**src/rtl/slice_cfg_loader.sv**
```systemverilog
// Configuration sequencer for one fractured-LUT slice: takes bitstream words over a
// valid/ready stream and shifts exactly CHAIN_LEN bits, LSB first, onto the slice config chain.
module slice_cfg_loader #(
   parameter int CFG_WORD_W = 8,
   parameter int CHAIN_LEN  = 139,
   parameter int CNT_W      = $clog2(CHAIN_LEN + 1)
) (
   input  logic                  cclk,
   input  logic                  rst,
   input  logic                  start,
   input  logic                  abort,
   input  logic [CFG_WORD_W-1:0] word_data,
   input  logic                  word_valid,
   output logic                  word_ready,
   output logic                  cfg_bit,
   output logic                  cfg_en,
   output logic                  busy,
   output logic                  done,
   output logic                  configured,
   output logic [CNT_W-1:0]      bit_count
);

   localparam int SUB_W = (CFG_WORD_W > 1) ? $clog2(CFG_WORD_W) : 1;

   typedef enum logic [1:0] {
      IDLE  = 2'd0,
      LOAD  = 2'd1,
      SHIFT = 2'd2,
      DONE  = 2'd3
   } state_t;

   state_t                state_q, state_d;
   logic [CFG_WORD_W-1:0] shreg_q, shreg_d;
   logic [SUB_W-1:0]      sub_q, sub_d;
   logic [CNT_W-1:0]      bit_count_q, bit_count_d;
   logic                  configured_q, configured_d;

   logic last_bit;
   logic last_in_word;

   assign last_bit     = (bit_count_q == CNT_W'(CHAIN_LEN - 1));
   assign last_in_word = (sub_q == SUB_W'(CFG_WORD_W - 1));

   // Abort wins over both the word handshake and the final-bit exit.
   always_comb begin
      state_d      = state_q;
      shreg_d      = shreg_q;
      sub_d        = sub_q;
      bit_count_d  = bit_count_q;
      configured_d = configured_q;
      case (state_q)
         IDLE: begin
            if (start) begin
               state_d      = LOAD;
               bit_count_d  = '0;
               configured_d = 1'b0;
            end
         end
         LOAD: begin
            if (abort) begin
               state_d      = IDLE;
               bit_count_d  = '0;
               configured_d = 1'b0;
            end else if (word_valid) begin
               shreg_d = word_data;
               sub_d   = '0;
               state_d = SHIFT;
            end
         end
         SHIFT: begin
            if (abort) begin
               state_d      = IDLE;
               bit_count_d  = '0;
               configured_d = 1'b0;
            end else begin
               shreg_d = shreg_q >> 1;
               sub_d   = sub_q + SUB_W'(1);
               if (bit_count_q < CNT_W'(CHAIN_LEN)) begin
                  bit_count_d = bit_count_q + CNT_W'(1);
               end
               if (last_bit) begin
                  state_d = DONE;
               end else if (last_in_word) begin
                  state_d = LOAD;
               end
            end
         end
         DONE: begin
            configured_d = 1'b1;
            state_d      = IDLE;
         end
         default: begin
            state_d = IDLE;
         end
      endcase
   end

   always_ff @(posedge cclk or posedge rst) begin
      if (rst) begin
         state_q      <= IDLE;
         shreg_q      <= '0;
         sub_q        <= '0;
         bit_count_q  <= '0;
         configured_q <= 1'b0;
      end else begin
         state_q      <= state_d;
         shreg_q      <= shreg_d;
         sub_q        <= sub_d;
         bit_count_q  <= bit_count_d;
         configured_q <= configured_d;
      end
   end

   // Outputs decode only the state register, so the chain never sees an input-driven glitch.
   assign word_ready = (state_q == LOAD);
   assign cfg_en     = (state_q == SHIFT);
   assign cfg_bit    = (state_q == SHIFT) & shreg_q[0];
   assign busy       = (state_q == LOAD) | (state_q == SHIFT);
   assign done       = (state_q == DONE);
   assign configured = configured_q;
   assign bit_count  = bit_count_q;

endmodule

```
**config.mk**
```make
export PLATFORM = ihp-sg13g2
export DESIGN_NAME = slice_cfg_loader
export DESIGN_NICKNAME = d
export VERILOG_FILES = /design/src/rtl/slice_cfg_loader.sv
export SDC_FILE = /design/constraint.sdc
export NUM_CORES = 1
export LEC_CHECK = 0
export BUFFER_PORTS_ARGS = -buffer_cell sg13g2_buf_2
export CAP_MARGIN = 25
export CORE_ASPECT_RATIO = 0.7
export CORE_MARGIN = 18
export CORE_UTILIZATION = 40
export DETAILED_ROUTE_END_ITERATION = 8
export SLEW_MARGIN = 20
export SYNTH_ARGS = -nofsm -noshare
export SYNTH_HDL_FRONTEND = slang
export SYNTH_SLANG_ARGS = --single-unit
```
**constraint.sdc**
```tcl
create_clock -name cclk -period 3.2 [get_ports cclk]
set_clock_uncertainty 0.15 [all_clocks]
set_input_delay 0.64 -clock cclk [delete_from_list [all_inputs] [get_ports cclk]]
set_output_delay 0.64 -clock cclk [all_outputs]
set_load 0.01 [all_outputs]
```
==> results of run 1 <==
[how the worst max path moves through the flow]
stage               cells after the start                        to
global placement                        4    shreg_q[5]$_DFFE_PP0P_
finish                                  4                      busy
floorplan                               4  bit_count[1]$_DFFE_PP0P_
global route                            4                      busy
detailed placement                      4    shreg_q[6]$_DFFE_PP0P_
CTS                                     4                      busy
[final cells by class]
type,instances,area share
multi-input cells,103,0.435
flip-flops and latches,22,0.404
repair buffers,34,0.110
clock buffers,5,0.0272
inverters,9,0.0190
clock inverters,2,0.00408
[layer usage]
layer,share of wire,track usage,vias to the layer above
Metal5,0,0,-
Metal4,0.0090,0.000773,0
Metal3,0.46,0.0865,10
Metal2,0.53,0.126,495
Metal1,-,-,574
[worst max-delay path, delay by kind of cell (launching register included)]
family	cells	cell delay (ns)
buffers and inverters	2	0.25
flip-flops	1	0.23
AND/OR/NAND/NOR	2	0.19
[through the flow]
step                instances  hold slack [ns]  cell area (µm²)  power, mW
finish                    175            0.136             2670      0.706
global route              175            0.170             2670      0.743
CTS                       175            0.139             2670      0.713
detailed placement        168            0.126             2580      0.593
global placement          168            0.125             2580      0.587
floorplan                 140            0.112             2380      0.562
[Yosys cell counts (all sizes together)]
cell type,n
dfrbpq,22
mux2,20
nor2,12
o21ai,12
inv,9
nand2,8
a21oi,7
nor2b,7
nor3,7
buf,6
nand2b,6
nor4,5
a21o,3
and2,3
nand3,3
nand3b,3
nand4,3
or2,2
a221oi,1
and4,1
[sequential cells by signal, indices dropped and copies added, names as in the netlist]
| register | count |
|---|---|
| configured | 1 |
| bit_count | 8 |
| shreg_q | 8 |
| state_q | 2 |
| sub_q | 3 |
[logic make-up after synthesis]
family	after synthesis	synth area share
muxes	20	0.152
AOI/OAI and AO/OA	23	0.0975
and+or+nand+nor	60	0.238
buffers and inverters	15	0.0602
DFF	22	0.452
[power by group through the flow]
| stage | registers, mW | logic, mW | clock network (mW) |
|---|---|---|---|
| final | 0.478 | 0.109 | 0.119 |
| after global routing | 0.484 | 0.122 | 0.137 |
| after CTS | 0.478 | 0.110 | 0.124 |
| after detailed placement | 0.483 | 0.110 | 0 |
| after global placement | 0.481 | 0.106 | 0 |
| after floorplan | 0.475 | 0.0865 | 0 |
==> summary.md, run 1 <==
| Metric | Value |
|---|---|
| Sequential Power Share | 0.677 |
| Metal4 routed WL | 40 µm |
| Tcrit/Tclk final | 0.516 |
| Synth cell types | 28 |
| Row Count | 16 |
| Delay of the slowest cell on the worst path | 0.23 ns |
| WHS Endpoint | shreg_q[7]$_DFFE_PP0P_ |
| Post-synth top area share | 0.452 |
| Global route total overflow | 0 |
| Hold-fix buffer count after cts | 0 |
| Number of diodes | 0 |
| HP Start | shreg_q[7]$_DFFE_PP0P_ |
| Clock transition at path regs | 0.04 ns |
| Sw Share | 0.192 |
| Fillers | 337 |
| CP max-delay cell | dfrbpq_1 |
| Hold Path Class | reg -> reg |
| Tapcell count | 0 |
| Max IR drop VDD | 1.44 mV |
| Net Count, Synth | 153 |
| Pin count of the biggest net entering global routing | 9 |
| Critical Path Fanout Max | 6 |
| Worst R2R Start | state_q[0]$_DFFE_PP0P_ |
| Syn Area/Cell | 17.0 µm² |
| CTS max path bufs | 2 |
| Chip Width | 128 µm |
| Required @ worst endpoint | 2.41 ns |
| Commonest non-fill, non-tap cell in the layout | buf_2 |
| Max-fanout violation count | 0 |
| Cell Area, Synth | 2380 µm² |
| CP Launch Type | register |
| Buffers on Ports | 26 |
| Setup-failing EPs final | 0 |
| Top post-synthesis cells by area | dfrbpq_1 (45%), mux2_1 (15%), o21ai_1 (4.6%) |
| Wirelength per Cell | 25.4 µm |
| Nets@finish | 188 |
| Vias in the first global route | 1170 |
| R2R cell count | 6 |
| Initial antenna violation count | 0 |
| Post-route ant nets | 0 |
| Worst slew pin tran | 0.266 ns |
| Global-route wire length before repair | 7090 µm |
| R2r setup slk | 1.84 ns |
| Place WS | 1.48 ns |
| Die ar. | 12900 µm² |
| Vias per cell | 6.17 |
| Routability cong. | 0.448 |
| Post-CTS setup buffers | 0 |
| P_sw | 0.135 mW |
| Sequential cell area | 1080 µm² |
| Worst Hold Depth | 2 |
| Synth Instances | 140 |
| Final worst slack | 1.55 ns |
| Worst Setup End Kind | output pin |
| Area delta synth->final | 12.0% |
| DIE HEIGHT | 101 µm |
| Status | complete, no violations |
| H-tree depth | 2 |
| Post-synthesis register bit count | 22 |
| CTS tree | built |
| DRC Markers | 0 |
| Fin util | 0.481 |
| RSZ-0062 raised after global routing | false |
| Post-cts resize count | 0 |
| Drt first pass iters | 4 |
| Synth area leader | dfrbpq_1 |
| Most frequent cells in the layout | buf_2 (26), dfrbpq_1 (22), mux2_1 (20), o21ai_1 (12), nor2_1 (12) |
| Arr. time, crit path | 0.86 ns |
| Initial Util | 0.430 |
| Area of the multi-input gates | 1160 µm² |
| Skew-Pair Late Insertion Delay | 0.19 ns |
| WL final | 4440 µm |
| Metal2 WL | 2340 µm |
| Fmax | 605 MHz |
| Pwr dens | 265 nW/µm² |
| Crit path from | state_q[1]$_DFFE_PP0P_ |
| YS warnings | 1 |
| Total core area | 5540 µm² |
| Post-DP HPWL | 3520 µm |
| Metal3 Wirelength | 2060 µm |
| GRT Total Usage | 0.0520 |
| Part of the power in combinational logic | 0.154 |
| Final Max Tran Viols | 0 |
| Share of cells above drive strength 1 | 0.211 |
| Num CTS Buffers | 5 |
| P_int | 0.570 mW |
| Worst setup path class | reg -> out |
| Max Cap Viol | 0 |
| Initial DRC count | 62 |
| Worst reg2reg endpoint | bit_count[2]$_DFFE_PP0P_ |
| Final min period | 1.65 ns |
| Headroom to the max-slew limit | 0.894 |
| Root Buffer | buf_4 |
| Number of clock sinks | 22 |
| IO Count | 27 |
| Seq/Total Area, Yosys | 0.452 |
| LEAKAGE | 191 nW |
| Total number of vias | 1079 |
| CP Cell Sequence | buf_1 -> nor2_1 -> or2_1 -> buf_2 |
| Fin. Hold Viols | 0 |
| Clk network pwr share | 0.169 |
| Setup TNS Final | 0 ns |
No activity file was read; power rests on OpenSTA's default activity.
==> run 2: changes to the inputs <==
Settings changed: ABC_AREA from default to 1.
Clock period 3.2 ns to 1.5 ns, I/O delays scaled along.
==> run 2 against run 1 <==
Compared with the run above: first-iteration DRC count down 44%; register-to-register slack worse by 1.7 ns; global-route usage down 0.48 points; non-clock buffer count unchanged; synthesized cell count up 11%; final cell count up 11%; worst hold slack worse by 0.0052 ns; critical endpoint is now bit_count[6]$_DFFE_PP0P_; largest cell class is now registers.
==> summary.md, run 2 <==
| Metric | Value |
|---|---|
| Status | complete, no violations |
| Metal4 routed WL | 46 µm |
| Buffers on Ports | 26 |
| Metal2 WL | 2200 µm |
| Headroom to the max-slew limit | 0.911 |
| H-tree depth | 2 |
| Max IR drop VDD | 3.93 mV |
| Commonest non-fill, non-tap cell in the layout | nand2_1 |
| Fmax | 744 MHz |
| Syn Area/Cell | 14.2 µm² |
| Post-route ant nets | 0 |
| Vias per cell | 5.58 |
| Setup-failing EPs final | 0 |
| Setup TNS Final | 0 ns |
| IO Count | 27 |
| Post-cts resize count | 0 |
| Wirelength per Cell | 20.9 µm |
| Hold-fix buffer count after cts | 0 |
| Row Count | 16 |
| Initial Util | 0.414 |
| Most frequent cells in the layout | nand2_1 (37), buf_2 (30), o21ai_1 (22), dfrbpq_1 (22), inv_1 (14) |
| HP Start | word_data[7] |
| Worst Setup End Kind | register |
| WHS Endpoint | shreg_q[7]$_DFFE_PP0P_ |
| Arr. time, crit path | 1.28 ns |
| Worst slew pin tran | 0.224 ns |
| Delay of the slowest cell on the worst path | 0.24 ns |
| Max Cap Viol | 0 |
| Global route total overflow | 0 |
| Post-CTS setup buffers | 0 |
| Synth Flop Type | dfrbpq_1 |
| Total core area | 5340 µm² |
| Worst Path Buf+Inv | 2 |
| Initial antenna violation count | 0 |
| Seq/Total Area, Yosys | 0.488 |
| Post-DP Area | 2470 µm² |
| Critical Path Fanout Max | 8 |
| Post-synth top area share | 0.488 |
| Nets@finish | 207 |
| Pin count of the biggest net entering global routing | 9 |
| CP max-delay cell | dfrbpq_1 |
| Final Max Tran Viols | 0 |
| Total number of vias | 1083 |
| Post-synthesis register bit count | 22 |
| R2r setup slk | 0.16 ns |
| Synth cell types | 19 |
| Synth top cells by count | nand2_1 (37), dfrbpq_1 (22), o21ai_1 (22) |
| Fin. Hold Viols | 0 |
| Final design area excluding fillers | 2550 µm² |
| Metal3 Wirelength | 1800 µm |
| Number of clock sinks | 22 |
| Worst Hold Depth | 3 |
| Synth Instances | 156 |
| CP most frequent cell | nand2_2 |
| GRT Total Usage | 0.0472 |
| Final min period | 1.34 ns |
| WL final | 4050 µm |
| Max-fanout violation count | 0 |
| YS warnings | 1 |
| Tapcell count | 0 |
| Pwr dens | 752 nW/µm² |
| Initial DRC count | 35 |
| Worst R2R Start | state_q[1]$_DFFE_PP0P_ |
| DRC Markers | 0 |
| Post-DP HPWL | 3110 µm |
| Drt first pass iters | 4 |
| CTS max path bufs | 2 |
| CP Launch Type | register |
| Synth area leader | dfrbpq_1 |
| Share of cells above drive strength 1 | 0.242 |
| LEAKAGE | 180 nW |
| Vias in the first global route | 1065 |
| Number of diodes | 0 |
| Routability cong. | 0.461 |
| Skew-Pair Late Insertion Delay | 0.19 ns |
| Top post-synthesis cells by area | dfrbpq_1 (49%), nand2_1 (12%), o21ai_1 (9.0%) |
| Global-route wire length before repair | 6340 µm |
| Chip Width | 125 µm |
| CTS tree | built |
| Root Buffer | buf_4 |
| DIE HEIGHT | 98.2 µm |
| Net Count, Synth | 169 |
| Delay-heaviest family, CP | simple AND/OR/NAND/NOR gates |
| Worst reg2reg endpoint | bit_count[6]$_DFFE_PP0P_ |
| CP Cell Sequence | nand2_2 -> inv_2 -> nand2_2 -> nor2_2 -> nand2_2 -> nand2_2 -> buf_2 -> nand2b_1 -> nand2_1 |
| Cell Area, Synth | 2210 µm² |
| RSZ-0062 raised after global routing | false |
| Required @ worst endpoint | 1.43 ns |
| Worst setup path class | reg -> reg |
| Tcrit/Tclk final | 0.896 |
| Most numerous cell in the Yosys netlist | nand2_1 |
| WHS | 0.131 ns |
| Num CTS Buffers | 5 |
| Clock transition at path regs | 0.04 ns |
| Die ar. | 12300 µm² |
| Area delta synth->final | 15.4% |
| R2R cell count | 9 |
| Hold Path Class | in -> reg |
==> run 2: worst reg2reg max path: stages (launching register included) <==
cell      delay, ns
dfrbpq_1       0.24
nand2_2        0.14
inv_2          0.07
nand2_2        0.11
nor2_2         0.08
nand2_2        0.08
nand2_2        0.08
buf_2          0.14
nand2b_1       0.09
nand2_1        0.04
==> run 2: routing by layer <==
layer / vias to the layer above / part of all wire / GRT usage
Metal1: 595 / - / -
Metal2: 478 / 0.54 / 0.119
Metal3: 10 / 0.45 / 0.0760
Metal4: 0 / 0.011 / 0
Metal5: - / 0 / 0
==> run 2: worst max path at each step <==
| stage | from | endpoint | slack (ns) | cells past startpoint |
|---|---|---|---|---|
| 2_1_floorplan | state_q[1]$_DFFE_PP0P_ | bit_count[3]$_DFFE_PP0P_ | 0.38 | 9 |
| 3_3_place_gp | abort | bit_count[6]$_DFFE_PP0P_ | 0.20 | 9 |
| 3_5_place_dp | abort | bit_count[6]$_DFFE_PP0P_ | 0.15 | 9 |
| 4_1_cts | state_q[1]$_DFFE_PP0P_ | bit_count[6]$_DFFE_PP0P_ | 0.16 | 9 |
| 5_1_grt | state_q[1]$_DFFE_PP0P_ | bit_count[6]$_DFFE_PP0P_ | 0.05 | 9 |
| 6_report | state_q[1]$_DFFE_PP0P_ | bit_count[6]$_DFFE_PP0P_ | 0.16 | 9 |
==> run 2: per-stage QoR <==
stage / worst slack, ns / std cells / utilization / power, mW
2_1_floorplan: 0.380 / 156 / - / 1.52
3_3_place_gp: 0.202 / 187 / 0.462 / 1.64
3_5_place_dp: 0.146 / 187 / 0.462 / 1.66
4_1_cts: 0.156 / 194 / 0.477 / 1.93
5_1_grt: 0.0498 / 194 / 0.477 / 2.03
6_report: 0.156 / 194 / 0.477 / 1.92
==> run 2: cell type report <==
type / count / area [µm²]
inverter: 16 / 98.0
fill: 348 / 2790
sequential: 22 / 1080
multi-input combinational: 115 / 989
timing repair buffer: 34 / 301
clock buffer: 5 / 72.6
clock inverter: 2 / 10.9
==> run 2: cells by family (layout without fill, tap and decap cells) <==
kind of cell / Yosys count / in the layout / synth area share
xor gates and xnor gates: 1 / 1 / 0.00657
buffers and inverters: 19 / 57 / 0.0649
and+or+nand+nor: 85 / 85 / 0.322
DFF: 22 / 22 / 0.488
AOI/OAI and AO/OA: 29 / 29 / 0.119
==> run 2: report_power, final <==
group	internal, mW	total (mW)	switching (mW)
Clock	0.127	0.265	0.138
Sequential	1.04	1.11	0.0745
Combinational	0.211	0.537	0.327
